File: src/rtl/slink_apb_initiator.sv
// APB3 initiator for S-Link register blocks: turns a valid/ready register
// request channel into one APB transfer at a time, with wait-state support,
// slave-error reporting, a hung-slave timeout and a saturating error counter.
module slink_apb_initiator #(
    parameter int ADDR_WIDTH     = 8,
    parameter int TIMEOUT_CYCLES = 255,
    parameter int ERR_CNT_WIDTH  = 8
) (
    input  logic                     RegClk,
    input  logic                     RegReset_n,
    // host-side request channel
    input  logic                     req_valid,
    output logic                     req_ready,
    input  logic                     req_write,
    input  logic [ADDR_WIDTH-1:0]    req_addr,
    input  logic [31:0]              req_wdata,
    // host-side response channel
    output logic                     rsp_valid,
    input  logic                     rsp_ready,
    output logic [31:0]              rsp_rdata,
    output logic                     rsp_err,
    output logic                     rsp_timeout,
    // debug observation
    output logic [ERR_CNT_WIDTH-1:0] err_count,
    input  logic                     err_count_clr,
    // APB3 requester
    output logic                     PSEL,
    output logic                     PENABLE,
    output logic                     PWRITE,
    output logic [ADDR_WIDTH-1:0]    PADDR,
    output logic [31:0]              PWDATA,
    input  logic [31:0]              PRDATA,
    input  logic                     PREADY,
    input  logic                     PSLVERR
);

    localparam int TO_W = (TIMEOUT_CYCLES > 1) ? $clog2(TIMEOUT_CYCLES + 1) : 1;
    localparam logic [TO_W-1:0] TO_LAST =
        (TIMEOUT_CYCLES > 0) ? TO_W'(TIMEOUT_CYCLES - 1) : '0;
    localparam bit TO_EN = (TIMEOUT_CYCLES != 0);

    typedef enum logic [1:0] {
        ST_IDLE,
        ST_SETUP,
        ST_ACCESS,
        ST_RESP
    } state_t;

    state_t          state_q;
    state_t          state_d;
    logic [TO_W-1:0] tcnt_q;
    logic            accept;
    logic            done_ok;
    logic            done_to;
    logic            resp_err_in;

    // APB control and handshakes decode straight from state, so an async
    // reset drops PSEL/PENABLE/rsp_valid without waiting for a clock.
    assign req_ready   = (state_q == ST_IDLE);
    assign PSEL        = (state_q == ST_SETUP) || (state_q == ST_ACCESS);
    assign PENABLE     = (state_q == ST_ACCESS);
    assign rsp_valid   = (state_q == ST_RESP);
    assign resp_err_in = done_to | (done_ok & PSLVERR);

    // State register
    always_ff @(posedge RegClk or negedge RegReset_n) begin
        if (!RegReset_n) begin
            state_q <= ST_IDLE;
        end else begin
            state_q <= state_d;
        end
    end

    // Next-state logic; PREADY wins over a timeout in the same cycle
    always_comb begin
        state_d = state_q;
        accept  = 1'b0;
        done_ok = 1'b0;
        done_to = 1'b0;
        unique case (state_q)
            ST_IDLE: begin
                if (req_valid) begin
                    accept  = 1'b1;
                    state_d = ST_SETUP;
                end
            end
            ST_SETUP: begin
                state_d = ST_ACCESS;
            end
            ST_ACCESS: begin
                if (PREADY) begin
                    done_ok = 1'b1;
                    state_d = ST_RESP;
                end else if (TO_EN && (tcnt_q == TO_LAST)) begin
                    done_to = 1'b1;
                    state_d = ST_RESP;
                end
            end
            ST_RESP: begin
                if (rsp_ready) begin
                    state_d = ST_IDLE;
                end
            end
            default: begin
                state_d = ST_IDLE;
            end
        endcase
    end

    // Request capture, timeout counter, response and error counter registers
    always_ff @(posedge RegClk or negedge RegReset_n) begin
        if (!RegReset_n) begin
            PWRITE      <= 1'b0;
            PADDR       <= '0;
            PWDATA      <= '0;
            tcnt_q      <= '0;
            rsp_rdata   <= '0;
            rsp_err     <= 1'b0;
            rsp_timeout <= 1'b0;
            err_count   <= '0;
        end else begin
            if (accept) begin
                PWRITE <= req_write;
                PADDR  <= req_addr;
                PWDATA <= req_write ? req_wdata : '0;
            end

            if (accept) begin
                tcnt_q <= '0;
            end else if ((state_q == ST_ACCESS) && !PREADY) begin
                tcnt_q <= tcnt_q + 1'b1;
            end

            if (done_ok) begin
                rsp_rdata   <= (!PWRITE && !PSLVERR) ? PRDATA : '0;
                rsp_err     <= PSLVERR;
                rsp_timeout <= 1'b0;
            end else if (done_to) begin
                rsp_rdata   <= '0;
                rsp_err     <= 1'b1;
                rsp_timeout <= 1'b1;
            end

            if (err_count_clr) begin
                err_count <= '0;
            end else if (resp_err_in && (err_count != '1)) begin
                err_count <= err_count + 1'b1;
            end
        end
    end

endmodule

File: config.mk
export PLATFORM = asap7
export DESIGN_NAME = slink_apb_initiator
export DESIGN_NICKNAME = d
export VERILOG_FILES = /design/src/rtl/slink_apb_initiator.sv
export SDC_FILE = /design/constraint.sdc
export NUM_CORES = 1
export LEC_CHECK = 0
export BUFFER_PORTS_ARGS = -buffer_cell BUFx2_ASAP7_75t_R
export CELL_PAD_IN_SITES_DETAIL_PLACEMENT = 0
export CELL_PAD_IN_SITES_GLOBAL_PLACEMENT = 2
export CORE_MARGIN = 1.5
export CORE_UTILIZATION = 35
export CORNER = WC
export DETAILED_ROUTE_END_ITERATION = 6
export GPL_TIMING_DRIVEN = 0
export PLACE_DENSITY_LB_ADDON = 0.1
export SLEW_MARGIN = 20
export SYNTH_ARGS = -nofsm -noshare
export SYNTH_HDL_FRONTEND = slang
export SYNTH_SLANG_ARGS = --single-unit
File: constraint.sdc
# times in ps, capacitances in fF
create_clock -name RegClk -period 830 [get_ports RegClk]
set_clock_uncertainty 15 [all_clocks]
set_input_delay 0 -clock RegClk [delete_from_list [all_inputs] [get_ports RegClk]]
set_output_delay 0 -clock RegClk [all_outputs]
set_load 5 [all_outputs]
# [Word level (Yosys, flattened, before mapping)]
# Index checks and enable logic that the tools add are counted.
[word_totals] regBits=93 n_memories=0 rom_bits=0 mem_bits_rw=0 latchBits=0
[op_classes] add_sub_neg=2 n_mux=23 magnitude_cmp=0 bitwise_logic=2 n_eq_ne=8 shift=0 reduce_logical=12 div=0 multipliers=0
[op_table] operator="2-to-1 mux 32 bit" count=4
[op_table] operator="2-to-1 mux 8 bit" count=4
[op_table] operator="adder 8 x 1 -> 8 bit, second input constant" count=2
[op_table] operator="2-to-1 mux 1 bit" count=10
[op_table] operator="== test 8 bit, second input constant" count=1
[op_table] operator="2-to-1 mux 2 bit" count=4
[op_table] operator="inequality test 8 bit, second input constant" count=1
[op_table] operator="one-hot mux 2 bit (4 select lines)" count=1
[op_table] operator="nonzero test 2 bit" count=3
[op_table] operator="== test 2 bit, second input constant" count=2
[op_table] operator="logical AND 1 bit" count=3
[op_table] operator="logical NOT 1 bit" count=3
[op_table] operator="inequality test 3 x 1 -> 1 bit, second input constant" count=1
[op_table] operator="AND reduction 3 bit" count=1
[op_table] operator="== test 2 x 1 -> 1 bit, second input constant" count=1
[op_table] operator="logical NOT 2 bit" count=1
[op_table] operator="inequality test 2 x 1 -> 1 bit, second input constant" count=1
[op_table] operator="inequality test 2 bit, second input constant" count=1
[op_table] operator="AND 1 bit" count=1
[op_table] operator="logical OR 1 bit" count=1
[op_table] operator="bitwise OR 1 bit" count=1

# [Depth between registers and ports, before layout]
# Gate-level depths: netlist of the first run.
[logic_depth] ltp_word=8 depth_mapped=7 mapped_depth_nobuf=5

# [Worst setup path after synthesis of the first run]
# OpenSTA, ideal clock, no wires.
[synth_path] path_kind="register to register" from="reg tcnt_q[3]" to="reg tcnt_q[7]" period_less_slack_ps=449.6 arrival_time_ps=400.7 slack_ps=380.4 path_stages_with_launch=6 setup_time_ps=33.9 cell_sequence="DFFASRHQNx1 OR4x1 OR5x2 OR3x1 XOR2x2 AND2x2"
[synth_between] elab_chain_len=3
[synth_lines] element="start, declared" line="51" source="logic [TO_W-1:0] tcnt_q;"
[synth_lines] element="start signal, assigned" line="131" source="tcnt_q <= tcnt_q + 1'b1;"
[synth_lines] element="adder 8 x 1 -> 8 bit" line="131"
[synth_lines] element="2-to-1 mux 8 bit" line="130" source="end else if ((state_q == ST_ACCESS) && !PREADY) begin"
[synth_lines] element="2-to-1 mux 8 bit" line="128" source="if (accept) begin"
# Every way passes these cells. The select of a mux whose other input is x is not followed.
# A chain may end at the register's enable or synchronous reset.

# [Worst setup path after layout of the first run]
[layout_path] from="reg tcnt_q[1]" to="reg err_count[7]"
[layout_between] elab_chain_len=7
[layout_lines] element="== test 8 bit" line="94" source="end else if (TO_EN && (tcnt_q == TO_LAST)) begin"
[layout_lines] element="2-to-1 mux 1 bit" line="94"
[layout_lines] element="2-to-1 mux 1 bit" line="91" source="if (PREADY) begin"
[layout_lines] element="2-to-1 mux 1 bit" line="80" source="unique case (state_q)"
[layout_lines] element="bitwise OR 1 bit" line="63" source="assign resp_err_in = done_to | (done_ok & PSLVERR);"
[layout_lines] element="logical AND 1 bit" line="146" source="end else if (resp_err_in && (err_count != '1)) begin"
[layout_lines] element="nonzero test 2 bit (no source line)"
[layout_lines] element="end signal, assigned" line="147" source="err_count <= err_count + 1'b1;"
[layout_lines] element="end, declared" line="24" source="output logic [ERR_CNT_WIDTH-1:0] err_count,"
# Every way passes these cells.

==> impl_table.tex, run 1 <==
\begin{tabular}{lr}
\hline
Metric & Value \\
\hline
\multicolumn{2}{l}{\textbf{STA}} \\
Period minus WS final & 504 ps \\
Max Fclk & 1990 MHz \\
Transition time at the pin with the least slew margin & 92.2 ps \\
\# setup viols final & 0 \\
Post-Route Setup TNS & 0 ps \\
Final clock period utilization by the worst path & 60.7\% \\
Final number of max-transition violations & 0 \\
Number of endpoints with negative hold slack in the final report & 0 \\
Slew margin rel. & 71.2\% \\
Setup repair after global routing missed its margin & false \\
\multicolumn{2}{l}{\textbf{Synth}} \\
Number of synthesized register bits & 93 \\
Synth Area per Inst & 0.152 sq um \\
Async S/R FF share, synth & 100\% \\
Most instantiated flip-flop cell in the synthesis netlist & DFFASRHQNx1\_ASAP7\_75t\_R \\
Sequential-to-total area share from yosys stat & 58.8\% \\
Commonest cells in the synthesized netlist & DFFASRHQNx1\_ASAP7\_75t\_R (93), INVx1\_ASAP7\_75t\_R (90), AO21x1\_ASAP7\_75t\_R (46) \\
Cell types occupying the most area after synthesis & DFFASRHQNx1\_ASAP7\_75t\_R (59\%), AO22x1\_ASAP7\_75t\_R (7.0\%), AO21x1\_ASAP7\_75t\_R (6.7\%) \\
Area of the mapped netlist & 59.9 sq um \\
Combinational family with the most area after synthesis & compound AO/OA/AOI/OAI gates \\
Adder-cell share of the synthesized area & 0\% \\
Most area-hungry cell type in the Yosys netlist & DFFASRHQNx1\_ASAP7\_75t\_R \\
Yosys top cell area share & 58.8\% \\
Simple-gate portion of the synthesized area & 13.9\% \\
Fraction of the mapped netlist area in compound gates & 16.3\% \\
XOR/XNOR Fraction of Synth Area & 1.34\% \\
Gate count of the mapped netlist & 393 \\
Number of warnings issued by yosys & 1 \\
Number of unique standard cell types used by synthesis & 29 \\
Cell with the most instances after synthesis & DFFASRHQNx1\_ASAP7\_75t\_R \\
\multicolumn{2}{l}{\textbf{Power}} \\
Combinational share of power & 55.7\% \\
Net switching power of the design & 0.204 mW \\
Ratio of total power to cell area & 4760 nW/um\^{}2 \\
Pint & 0.288 mW \\
Max IR drop VDD & 1160 uV \\
Relative contribution of sequential cells to total power & 32.1\% \\
Clock group share of total power & 12.1\% \\
Switching share of power & 41.4\% \\
Leakage power total & 1160 nW \\
\multicolumn{2}{l}{\textbf{GRT}} \\
Maximum number of pins on one net before global-route repair & 38 \\
Global-route wire length before repair & 2560 microns \\
Via count of the first global-routing pass & 5130 \\
GRT Residual Overflow & 0 \\
Global routing usage summed across all routing layers & 7.52\% \\
\multicolumn{2}{l}{\textbf{Finish}} \\
Register area & 35.3 sq um \\
Post-Route Utilization & 61.2\% \\
ANT cells & 0 \\
Multi-input combinational cell area & 18.9 sq um \\
Synthesis-to-layout area growth & 73.0\% \\
Fraction of layout instances using a drive strength above 1 & 55.4\% \\
Net count of the finished layout & 1051 \\
Layout filler cell count & 962 \\
\multicolumn{2}{l}{\textbf{Die}} \\
Cell row count & 48 \\
Height of the chip & 16.1 microns \\
Die extent in x & 16.1 microns \\
Placeable core area & 169 sq um \\
IO Count & 167 \\
Die outline area & 259 sq um \\
Starting density of the core & 35.4\% \\
\multicolumn{2}{l}{\textbf{Clock network}} \\
Clock Sinks & 93 \\
Clock tree from TritonCTS & built \\
Clock latency on the worst-skew pair & 97 ps \\
Clk slew on worst S/H paths & 42 ps \\
Number of post-CTS setup repair buffers & 0 \\
CTS buffer count & 9 \\
Clock Path Buffers & 2 \\
Depth of the CTS H-tree & 3 \\
Clock tree root driver cell & BUFx4\_ASAP7\_75t\_R \\
\multicolumn{2}{l}{\textbf{Worst setup path}} \\
Critical path start-end classification & reg2reg \\
Data required time of the worst path & 884 ps \\
CP Launch Type & flop \\
Maximum net fanout on the critical path & 10 \\
Worst setup startpoint & tcnt\_q[1] \\
FF-to-FF path depth & 7 \\
Endpoint class of the critical path & flop \\
Reg2Reg Setup Slack & 326 ps \\
Critical register-to-register path startpoint & tcnt\_q[1] \\
Endpoint arrival time on the critical path & 557 ps \\
\multicolumn{2}{l}{\textbf{Drt}} \\
Routed length per instance & 1.57 microns \\
Post-detailed-routing wire length & 1690 microns \\
Number of vias per cell after detailed routing & 5.44 \\
Detailed-routing iteration count for the pre-antenna-repair pass & 4 \\
First DRT Iteration DRCs & 76 \\
Final routed DRC violation total & 0 \\
Total via count in the routed design & 5837 \\
Antenna Nets Post-Route & 0 \\
\multicolumn{2}{l}{\textbf{Place}} \\
PortBufs & 166 \\
HPWL Detailed & 1120 microns \\
Final Wtd Congestion & 0.550 \\
\multicolumn{2}{l}{\textbf{Outcome}} \\
Outcome & finished clean \\
\multicolumn{2}{l}{\textbf{Min path}} \\
Hold Path Class & in2reg \\
Start point of the worst hold path & req\_valid \\
Number of cells traversed by the worst hold path & 5 \\
\multicolumn{2}{l}{\textbf{Run}} \\
Max-cap check violation count & 0 \\
\hline
\end{tabular}
cells in the final DEF, fill, tap and decap left out, drive strengths merged:
cell type / n
BUF: 507
INV: 96
DFFASRHQN: 93
TIEHI: 93
AO21: 46
AND3: 46
AO22: 32
AND2: 14
OR3: 8
NAND2: 7
OAI21: 7
OR4: 5
XOR2: 4
NOR2: 3
OR2: 3
AOI21: 3
OR5: 2
OA21: 1
NOR3: 1
AND5: 1
AOI211: 1
NAND3: 1
OA211: 1
XNOR2: 1
power by group through the flow:
| stage | combinational [mW] | sequential, mW | clock (mW) |
|---|---|---|---|
| floorplan | 0.158 | 0.160 | 0 |
| global placement | 0.221 | 0.161 | 0 |
| detailed placement | 0.222 | 0.161 | 0 |
| CTS | 0.254 | 0.159 | 0.0618 |
| global route | 0.289 | 0.160 | 0.0645 |
| finish | 0.275 | 0.159 | 0.0599 |
cell type report:
class	count	area share, %
Multi-Input combinational cell	187	18.2
Inverter	90	3.80
Timing Repair Buffer	475	34.0
Tie cell	93	3.92
Clock inverter	6	0.535
Tap cell	96	2.70
Clock buffer	10	1.08
Buffer	22	1.70
Sequential cell	93	34.0
worst max-delay path: stages, from the launching register on:
cell	delay [ps]
DFFASRHQNx1_ASAP7_75t_R	118
OR4x1_ASAP7_75t_R	73
OR5x1_ASAP7_75t_R	85
AO21x1_ASAP7_75t_R	47
BUFx6f_ASAP7_75t_R	39
OR3x1_ASAP7_75t_R	48
AOI21x1_ASAP7_75t_R	19
BUFx2_ASAP7_75t_R	31
layer usage:
metal,vias up,track usage (%),routed length [microns]
M1,2332,-,-
M2,3107,15.9,629
M3,304,14.4,826
M4,94,3.20,144
M5,0,3.40,87
M6,0,0,0
M7,-,0,0
path summary, 6_finish.rpt:
kind                                       to
worst max-delay path             err_count[7]
worst min-delay path                tcnt_q[1]
worst max register to register   err_count[7]
worst min register to register     PWDATA[25]
max in group asynchronous       rsp_rdata[24]
min in group asynchronous        rsp_rdata[3]
cell families after synthesis:
logic type             Yosys count
flip-flops                      93
buffers and inverters          112
AND/OR/NAND/NOR                 91
AO/OA/AOI/OAI                   91
other                            1
XOR/XNOR                         5
sequential cells by signal (all words and copies together), names as in the netlist:
register and cells:
PADDR 8, PWDATA 32, PWRITE 1, err_count 8
rsp_err 1, rsp_rdata 32, rsp_timeout 1, state_q 2
tcnt_q 8
per-stage QoR:
stage	total power, mW	hold slack [ps]	cells	setup slack (ps)	cell area [sq um]
floorplan	0.317	-43.2	485	380	63.9
global placement	0.382	3.06	747	361	78.8
detailed placement	0.384	3.53	749	360	79.5
CTS	0.475	-74.1	921	328	92.6
global route	0.514	0.982	1072	314	104
finish	0.493	4.99	1072	326	104
repair_timing:
action                                 4_1_cts  5_1_grt
setup endpoints to repair                    0        0
endpoints found under the hold margin      183       78
hold buffers                               156      151
Note: power is estimated with default switching activity, not from simulation.
==> run 2, diff against run 1 <==
--- a/config.mk
+++ b/config.mk
@@ -5,11 +5,12 @@
 export SDC_FILE = /design/constraint.sdc
 export NUM_CORES = 1
 export LEC_CHECK = 0
+export ABC_AREA = 1
 export BUFFER_PORTS_ARGS = -buffer_cell BUFx2_ASAP7_75t_R
 export CELL_PAD_IN_SITES_DETAIL_PLACEMENT = 0
 export CELL_PAD_IN_SITES_GLOBAL_PLACEMENT = 2
 export CORE_MARGIN = 1.5
-export CORE_UTILIZATION = 35
+export CORE_UTILIZATION = 30
 export CORNER = WC
 export DETAILED_ROUTE_END_ITERATION = 6
 export GPL_TIMING_DRIVEN = 0
==> constraint.sdc (replaced) <==
# times in ps, capacitances in fF
create_clock -name RegClk -period 420 [get_ports RegClk]
set_clock_uncertainty 15 [all_clocks]
set_input_delay 0 -clock RegClk [delete_from_list [all_inputs] [get_ports RegClk]]
set_output_delay 0 -clock RegClk [all_outputs]
set_load 5 [all_outputs]
==> run 2 against run 1 <==
Net effect:
- global-route usage shrank 0.94 points
- setup slack got worse by 320 ps
- count of clock-buffer cells in the layout stayed put
- final cell count is 3.7% higher
- die area up 20%
- combinational power is 110% higher
- synthesized cell count increased by 2.5%
- sequential power rose by 100%
- critical endpoint is now err_count[2]
- largest power group unchanged
==> impl_table.tex, run 2 <==
\begin{tabular}{lr}
\hline
Metric & Value \\
\hline
\multicolumn{2}{l}{\textbf{Die}} \\
Die outline area & 310 sq um (was 259 sq um) \\
Placeable core area & 209 sq um (was 169 sq um) \\
Cell row count & 53 (was 48) \\
Starting density of the core & 30.6\% (was 35.4\%) \\
Height of the chip & 17.6 microns (was 16.1 microns) \\
IO Count & 167 (unchanged) \\
Die extent in x & 17.6 microns (was 16.1 microns) \\
\multicolumn{2}{l}{\textbf{Drt}} \\
M4 routed WL & 143 microns (was 144 microns) \\
Total via count in the routed design & 6002 (was 5837) \\
Post-detailed-routing wire length & 1850 microns (was 1690 microns) \\
Detailed-routing iteration count for the pre-antenna-repair pass & 3 (was 4) \\
M2 layer wirelength in the final routing & 700 microns (was 629 microns) \\
Number of vias per cell after detailed routing & 5.40 (was 5.44) \\
First DRT Iteration DRCs & 60 (was 76) \\
Routed length per instance & 1.66 microns (was 1.57 microns) \\
DR WL M3 & 897 microns (was 826 microns) \\
Final routed DRC violation total & 0 (unchanged) \\
Antenna Nets Post-Route & 0 (unchanged) \\
\multicolumn{2}{l}{\textbf{STA}} \\
\# setup viols final & 0 (unchanged) \\
Final clock period utilization by the worst path & 97.4\% (was 60.7\%) \\
Transition time at the pin with the least slew margin & 179 ps (was 92.2 ps) \\
Number of endpoints with negative hold slack in the final report & 0 (unchanged) \\
Final WS setup & 11.1 ps (was 326 ps) \\
Final number of max-transition violations & 0 (unchanged) \\
Setup repair after global routing missed its margin & true (was false) \\
Slew margin rel. & 44.0\% (was 71.2\%) \\
Hold Slack & 14.0 ps (was 4.99 ps) \\
Max Fclk & 2450 MHz (was 1990 MHz) \\
Period minus WS final & 409 ps (was 504 ps) \\
Post-Route Setup TNS & 0 ps (unchanged) \\
\multicolumn{2}{l}{\textbf{Synth}} \\
Synth Area per Inst & 0.159 sq um (was 0.152 sq um) \\
Yosys top cell area share & 55.2\% (was 58.8\%) \\
Cell with the most instances after synthesis & INVx1\_ASAP7\_75t\_R (was DFFASRHQNx1\_ASAP7\_75t\_R) \\
Async S/R FF share, synth & 100\% (unchanged) \\
Gate count of the mapped netlist & 403 (was 393) \\
Number of synthesized register bits & 93 (unchanged) \\
Cell types occupying the most area after synthesis & DFFASRHQNx1\_ASAP7\_75t\_R (55\%), AO22x1\_ASAP7\_75t\_R (7.0\%), AO22x2\_ASAP7\_75t\_R (6.8\%) (was DFFASRHQNx1\_ASAP7\_75t\_R (59\%), AO22x1\_ASAP7\_75t\_R (7.0\%), AO21x1\_ASAP7\_75t\_R (6.7\%)) \\
Number of warnings issued by yosys & 1 (unchanged) \\
Area of the mapped netlist & 63.9 sq um (was 59.9 sq um) \\
Commonest cells in the synthesized netlist & INVx1\_ASAP7\_75t\_R (98), DFFASRHQNx1\_ASAP7\_75t\_R (93), AO22x1\_ASAP7\_75t\_R (34) (was DFFASRHQNx1\_ASAP7\_75t\_R (93), INVx1\_ASAP7\_75t\_R (90), AO21x1\_ASAP7\_75t\_R (46)) \\
Most instantiated flip-flop cell in the synthesis netlist & DFFASRHQNx1\_ASAP7\_75t\_R (unchanged) \\
Most area-hungry cell type in the Yosys netlist & DFFASRHQNx1\_ASAP7\_75t\_R (unchanged) \\
Sequential-to-total area share from yosys stat & 55.2\% (was 58.8\%) \\
Number of unique standard cell types used by synthesis & 29 (unchanged) \\
\multicolumn{2}{l}{\textbf{Worst setup path}} \\
Endpoint arrival time on the critical path & 464 ps (was 557 ps) \\
FF-to-FF path depth & 8 (was 7) \\
Critical path start-end classification & reg2reg (unchanged) \\
CP Launch Type & flop (unchanged) \\
Endpoint class of the critical path & flop (unchanged) \\
Critical Path, Cell by Cell & BUFx12f > INVx5 > AND3x4 > BUFx12f > AOI21x1 > OAI21x1 > NAND2x1 > NAND2x2 (was OR4x1 > OR5x1 > AO21x1 > BUFx6f > OR3x1 > AOI21x1 > BUFx2) \\
Most Frequent Cell on Critical Path & BUFx12f\_ASAP7\_75t\_R \\
Data required time of the worst path & 476 ps (was 884 ps) \\
Stage delay of the slowest cell on the critical path & 110 ps (was 118 ps) \\
Maximum net fanout on the critical path & 7 (was 10) \\
Crit path max-delay cell type & DFFASRHQNx1\_ASAP7\_75t\_R (unchanged) \\
\multicolumn{2}{l}{\textbf{GRT}} \\
Via count of the first global-routing pass & 5126 (was 5130) \\
Maximum number of pins on one net before global-route repair & 38 (unchanged) \\
Most Used Layer, Global Route & M2 (unchanged) \\
GR Util M3 & 12.9\% (was 14.4\%) \\
M2 demand-to-capacity share in global routing & 14.5\% (was 15.9\%) \\
Global routing usage summed across all routing layers & 6.58\% (was 7.52\%) \\
GRT Residual Overflow & 0 (unchanged) \\
M4 demand-to-capacity share in global routing & 2.18\% (was 3.20\%) \\
Global-route wire length before repair & 2570 microns (was 2560 microns) \\
\multicolumn{2}{l}{\textbf{Clock network}} \\
Clock Path Buffers & 2 (unchanged) \\
Clk slew on worst S/H paths & 46 ps (was 42 ps) \\
Depth of the CTS H-tree & 3 (unchanged) \\
Clock Sinks & 93 (unchanged) \\
CTS buffer count & 9 (unchanged) \\
Clock latency on the worst-skew pair & 97 ps (about the same) \\
Clock tree from TritonCTS & built (unchanged) \\
Clock tree root driver cell & BUFx4\_ASAP7\_75t\_R (unchanged) \\
\multicolumn{2}{l}{\textbf{Finish}} \\
ANT cells & 0 (unchanged) \\
Layout filler cell count & 1120 (was 962) \\
Most common cell after layout, fill and taps aside & BUFx2\_ASAP7\_75t\_R (unchanged) \\
Synthesis-to-layout area growth & 72.1\% (was 73.0\%) \\
Most used cells in the layout excluding fill and tap cells & BUFx2\_ASAP7\_75t\_R (497), INVx1\_ASAP7\_75t\_R (98), DFFASRHQNx1\_ASAP7\_75t\_R (93), TIEHIx1\_ASAP7\_75t\_R (93), AO22x1\_ASAP7\_75t\_R (34) (was BUFx2\_ASAP7\_75t\_R (490), DFFASRHQNx1\_ASAP7\_75t\_R (93), TIEHIx1\_ASAP7\_75t\_R (93), INVx1\_ASAP7\_75t\_R (90), AO21x1\_ASAP7\_75t\_R (46)) \\
Biggest regs & PWDATA x32, rsp\_rdata x32 (unchanged) \\
Final Cell Area & 110 sq um (was 104 sq um) \\
Fraction of layout instances using a drive strength above 1 & 58.5\% (was 55.4\%) \\
Post-Route Utilization & 52.7\% (was 61.2\%) \\
Net count of the finished layout & 1081 (was 1051) \\
Layout Cells excl Fill & 1112 (was 1072) \\
\multicolumn{2}{l}{\textbf{Outcome}} \\
Outcome & finished clean (unchanged) \\
\multicolumn{2}{l}{\textbf{Place}} \\
PortBufs & 165 (was 166) \\
Worst Setup Slack post-DPL & -11.3 ps (was 360 ps) \\
Final Wtd Congestion & 0.538 (was 0.550) \\
Placed standard-cell area & 83.7 sq um (was 79.5 sq um) \\
HPWL Detailed & 1230 microns (was 1120 microns) \\
Dpl cells & 768 (was 749) \\
\multicolumn{2}{l}{\textbf{Min path}} \\
Number of cells traversed by the worst hold path & 6 (was 5) \\
Hold Path Class & in2reg (unchanged) \\
\multicolumn{2}{l}{\textbf{Run}} \\
Max-cap check violation count & 0 (unchanged) \\
\multicolumn{2}{l}{\textbf{Power}} \\
Pwr Total & 1.02 mW (was 0.493 mW) \\
Ratio of total power to cell area & 9280 nW/um\^{}2 (was 4760 nW/um\^{}2) \\
Max IR drop VDD & 2870 uV (was 1160 uV) \\
Leakage power total & 1160 nW (about the same) \\
\hline
\end{tabular}
## run 2: cell type report
type | count | area, sq um | area share (%)
multi-input combinational | 188 | 22.2 | 20.2
buffer | 19 | 2.14 | 1.95
timing repair buffer | 495 | 36.7 | 33.4
tap | 106 | 3.09 | 2.81
clock buffer | 10 | 1.09 | 0.995
clock inverter | 6 | 0.758 | 0.690
inverter | 102 | 4.61 | 4.19
tie | 93 | 4.07 | 3.70
sequential | 93 | 35.3 | 32.1
## run 2: what timing repair did
action	in CTS	in global routing
pin swaps	0	7
hold endpoints to repair	183	84
setup buffers	1	15
hold buffers	160	152
resized for setup	4	7
endpoints found under the setup margin	33	45
## run 2: power breakdown
group	total, mW	internal, mW	leakage (nW)	switching, mW
Combinational	0.580	0.245	946	0.334
Sequential	0.323	0.294	190	0.0289
Clock	0.118	0.0432	27.1	0.0746
Total	1.02	0.581	1160	0.437
## run 2: kinds of logic (layout without fill, tap and decap cells)
family / count (synthesis) / in the layout / synth area share, %
AOI/OAI and AO/OA: 104 / 104 / 20.4
buffers and inverters: 121 / 632 / 10.4
xor gates and xnor gates: 3 / 3 / 0.753
and+or+nand+nor: 81 / 81 / 13.3
DFF: 93 / 93 / 55.2
other: 1 / 93 / 0.0685
## run 2: critical path: cells and delay by family, from the launching register on
family,cells,cell delay [ps]
compound gates,2,80
buf+inv,3,81
flops,1,110
simple gates,3,93
## run 2: final timing paths
check,start,end,slack (ps)
worst min-delay path,req_wdata[18],PWDATA[18],14
worst max-delay path,state_q[1],err_count[2],11
worst min register to register,err_count[6],err_count[6],84
worst max register to register,state_q[1],err_count[2],11
min in group asynchronous,RegReset_n,rsp_rdata[16],26
max in group asynchronous,RegReset_n,PADDR[2],222
## run 2: per-layer routing
layer,vias to the layer above,share of wire (%)
M1,2378,-
M2,3211,38
M3,297,48
M4,114,7.7
M5,2,5.8
M6,0,0
M7,-,0
==> run 3, diff against run 2 <==
--- a/config.mk
+++ b/config.mk
@@ -9,7 +9,6 @@
 export BUFFER_PORTS_ARGS = -buffer_cell BUFx2_ASAP7_75t_R
 export CELL_PAD_IN_SITES_DETAIL_PLACEMENT = 0
 export CELL_PAD_IN_SITES_GLOBAL_PLACEMENT = 2
-export CORE_MARGIN = 1.5
 export CORE_UTILIZATION = 30
 export CORNER = WC
 export DETAILED_ROUTE_END_ITERATION = 6
==> run 3 against run 2 <==
Net effect:
- fmax grew 1.3%
- power increased by 0.18%
- largest power group unchanged
- die area shrank 11%
- non-clock buffer count increased by 1
- hold slack lost 13 ps
- sequential cell count stayed put
- register-to-register slack better by 5 ps
- combinational power grew 1%
- count of clock-buffer cells in the layout is the same
- first-iteration DRC count fell by 13%
- largest cell class unchanged
==> impl_table.tex, run 3 (synthesized netlist as in run 2, its figures left out) <==
\begin{tabular}{lr}
\hline
Metric & Value \\
\hline
\multicolumn{2}{l}{\textbf{Outcome}} \\
Outcome & finished clean (unchanged) \\
\multicolumn{2}{l}{\textbf{Die}} \\
Placeable core area & 208 sq um (was 209 sq um) \\
Height of the chip & 16.6 microns (was 17.6 microns) \\
Die extent in x & 16.6 microns (was 17.6 microns) \\
Starting density of the core & 30.7\% (was 30.6\%) \\
IO Count & 167 (unchanged) \\
Die outline area & 275 sq um (was 310 sq um) \\
Cell row count & 53 (unchanged) \\
\multicolumn{2}{l}{\textbf{Clock network}} \\
Clock Path Buffers & 2 (unchanged) \\
Clock tree root driver cell & BUFx4\_ASAP7\_75t\_R (unchanged) \\
Clk slew on worst S/H paths & 42 ps (was 46 ps) \\
Clock tree from TritonCTS & built (unchanged) \\
Clock Sinks & 93 (unchanged) \\
CTS buffer count & 9 (unchanged) \\
Clock latency on the worst-skew pair & 97 ps (about the same) \\
Depth of the CTS H-tree & 3 (unchanged) \\
\multicolumn{2}{l}{\textbf{Finish}} \\
Final Cell Area & 109 sq um (was 110 sq um) \\
Layout Cells excl Fill & 1113 (was 1112) \\
ANT cells & 0 (unchanged) \\
Post-Route Utilization & 52.7\% (about the same) \\
Biggest regs & PWDATA x32, rsp\_rdata x32 (unchanged) \\
Net count of the finished layout & 1082 (was 1081) \\
Most used cells in the layout excluding fill and tap cells & BUFx2\_ASAP7\_75t\_R (501), INVx1\_ASAP7\_75t\_R (98), DFFASRHQNx1\_ASAP7\_75t\_R (93), TIEHIx1\_ASAP7\_75t\_R (93), AO22x1\_ASAP7\_75t\_R (34) (was BUFx2\_ASAP7\_75t\_R (497), INVx1\_ASAP7\_75t\_R (98), DFFASRHQNx1\_ASAP7\_75t\_R (93), TIEHIx1\_ASAP7\_75t\_R (93), AO22x1\_ASAP7\_75t\_R (34)) \\
Fraction of layout instances using a drive strength above 1 & 58.6\% (was 58.5\%) \\
Most common cell after layout, fill and taps aside & BUFx2\_ASAP7\_75t\_R (unchanged) \\
Synthesis-to-layout area growth & 71.4\% (was 72.1\%) \\
\multicolumn{2}{l}{\textbf{GRT}} \\
Maximum number of pins on one net before global-route repair & 35 (was 38) \\
Global routing usage summed across all routing layers & 7.31\% (was 6.58\%) \\
Via count of the first global-routing pass & 5213 (was 5126) \\
GRT Residual Overflow & 0 (unchanged) \\
Global-route wire length before repair & 2600 microns (was 2570 microns) \\
\multicolumn{2}{l}{\textbf{Place}} \\
Final Wtd Congestion & 0.520 (was 0.538) \\
Worst Setup Slack post-DPL & -11.1 ps (was -11.3 ps) \\
HPWL Detailed & 1160 microns (was 1230 microns) \\
PortBufs & 165 (unchanged) \\
Placed standard-cell area & 83.7 sq um (unchanged) \\
Dpl cells & 768 (unchanged) \\
\multicolumn{2}{l}{\textbf{Drt}} \\
Total via count in the routed design & 6026 (was 6002) \\
Antenna Nets Post-Route & 0 (unchanged) \\
Detailed-routing iteration count for the pre-antenna-repair pass & 2 (was 3) \\
Final routed DRC violation total & 0 (unchanged) \\
Routed length per instance & 1.59 microns (was 1.66 microns) \\
Number of vias per cell after detailed routing & 5.41 (was 5.40) \\
Post-detailed-routing wire length & 1770 microns (was 1850 microns) \\
First DRT Iteration DRCs & 52 (was 60) \\
\multicolumn{2}{l}{\textbf{STA}} \\
Slew margin rel. & 69.7\% (was 44.0\%) \\
Final number of max-transition violations & 0 (unchanged) \\
Number of endpoints with negative hold slack in the final report & 0 (unchanged) \\
\# setup viols final & 0 (unchanged) \\
Transition time at the pin with the least slew margin & 96.8 ps (was 179 ps) \\
Final clock period utilization by the worst path & 96.1\% (was 97.4\%) \\
Final WS setup & 16.4 ps (was 11.1 ps) \\
Max Fclk & 2480 MHz (was 2450 MHz) \\
Period minus WS final & 404 ps (was 409 ps) \\
\multicolumn{2}{l}{\textbf{Worst setup path}} \\
Critical path start-end classification & reg2reg (unchanged) \\
Data required time of the worst path & 473 ps (was 476 ps) \\
Crit path max-delay cell type & DFFASRHQNx1\_ASAP7\_75t\_R (unchanged) \\
Most Frequent Cell on Critical Path & NOR2x2\_ASAP7\_75t\_R (was BUFx12f\_ASAP7\_75t\_R) \\
Critical Path, Cell by Cell & INVx1 > NAND2x1 > NOR2x1 > NAND2x2 > NOR2x2 > NOR2x2 > BUFx6f > AO22x2 (was BUFx12f > INVx5 > AND3x4 > BUFx12f > AOI21x1 > OAI21x1 > NAND2x1 > NAND2x2) \\
Stage delay of the slowest cell on the critical path & 108 ps (was 110 ps) \\
Endpoint class of the critical path & flop (unchanged) \\
Maximum net fanout on the critical path & 10 (was 7) \\
Endpoint arrival time on the critical path & 457 ps (was 464 ps) \\
CP Launch Type & flop (unchanged) \\
Crit path buf inv count & 2 (was 3) \\
Crit path max-delay family & simple AND/OR/NAND/NOR gates (was flip-flops) \\
\multicolumn{2}{l}{\textbf{Power}} \\
Net switching power of the design & 0.437 mW (about the same) \\
Switching share of power & 42.8\% (was 42.9\%) \\
Ratio of total power to cell area & 9330 nW/um\^{}2 (was 9280 nW/um\^{}2) \\
Pwr Total & 1.02 mW (about the same) \\
Leakage power total & 1160 nW (about the same) \\
Combinational share of power & 57.4\% (was 56.8\%) \\
Clock group share of total power & 11.1\% (was 11.5\%) \\
Relative contribution of sequential cells to total power & 31.5\% (was 31.6\%) \\
Max IR drop VDD & 2620 uV (was 2870 uV) \\
Pint & 0.584 mW (was 0.581 mW) \\
\multicolumn{2}{l}{\textbf{Min path}} \\
Hold Path Class & in2reg (unchanged) \\
\multicolumn{2}{l}{\textbf{Run}} \\
Max-cap check violation count & 0 (unchanged) \\
\hline
\end{tabular}
run 3: cell count changes in the layout (fill, tap and decap cells not counted):
| cell | before | now |
|---|---|---|
| BUFx12_ASAP7_75t_R | 0 | 1 |
| BUFx12f_ASAP7_75t_R | 2 | 0 |
| BUFx2_ASAP7_75t_R | 497 | 501 |
| BUFx4f_ASAP7_75t_R | 2 | 1 |
| BUFx8_ASAP7_75t_R | 1 | 0 |
| CKINVDCx5p33_ASAP7_75t_R | 1 | 0 |
| INVx3_ASAP7_75t_R | 4 | 2 |
| INVx4_ASAP7_75t_R | 1 | 3 |
| INVx6_ASAP7_75t_R | 1 | 2 |
run 3: final timing paths:
check,startpoint,end,slack [ps],depth (start not counted)
hold / removal,PSLVERR,err_count[6],0.8,6
setup reg to reg,tcnt_q[7],rsp_rdata[25],16,8
hold reg to reg,err_count[6],err_count[6],83,1
min in group asynchronous,RegReset_n,rsp_rdata[10],21,7
max in group asynchronous,RegReset_n,PADDR[4],225,9
setup / recovery,tcnt_q[7],rsp_rdata[25],16,8
run 3: worst min-delay path, cell delays in order:
cell and delay, ps:
BUFx2_ASAP7_75t_R 19, INVx1_ASAP7_75t_R 15, NOR2x1_ASAP7_75t_R 22, AOI21x1_ASAP7_75t_R 25, OAI21x1_ASAP7_75t_R 41, OAI21x1_ASAP7_75t_R 17
run 3: cell type report:
| type | count | area [sq um] |
|---|---|---|
| inverter | 102 | 4.61 |
| clock inverter | 6 | 0.583 |
| sequential | 93 | 35.3 |
| clock buffer | 10 | 0.991 |
| tie | 93 | 4.07 |
| fill | 1124 | 98.4 |
| tap | 106 | 3.09 |
| multi-input combinational | 188 | 22.2 |
| timing repair buffer | 497 | 36.9 |
| buffer | 18 | 1.81 |
run 3: metrics by stage:
step           setup TNS (ps)  hold slack, ps
2_1_floorplan               0           -43.2
3_3_place_gp             -208            19.7
3_5_place_dp             -325            6.88
4_1_cts                     0           -90.7
5_1_grt                -0.424          -0.202
6_report                    0           0.758
run 3: repair_timing:
item                       CTS  global route
pin swaps                    0             6
hold buffers               158           157
hold endpoints to repair   158            82
setup endpoints to repair   33            53
setup buffers                1            14
run 3: power groups by stage:
stage	Sequential (mW)	Clock (mW)	Combinational, mW
floorplan	0.326	0	0.366
global placement	0.329	0	0.502
detailed placement	0.330	0	0.505
CTS	0.323	0.118	0.557
global route	0.326	0.124	0.613
finish	0.322	0.114	0.586
run 3: metal layers:
| layer | wire length, microns | global-route usage, % |
|---|---|---|
| M5 | 101 | 3.51 |
| M2 | 680 | 16.5 |
| M3 | 865 | 14.0 |
| M7 | 0 | 0 |
| M4 | 122 | 1.91 |
| M6 | 0 | 0 |
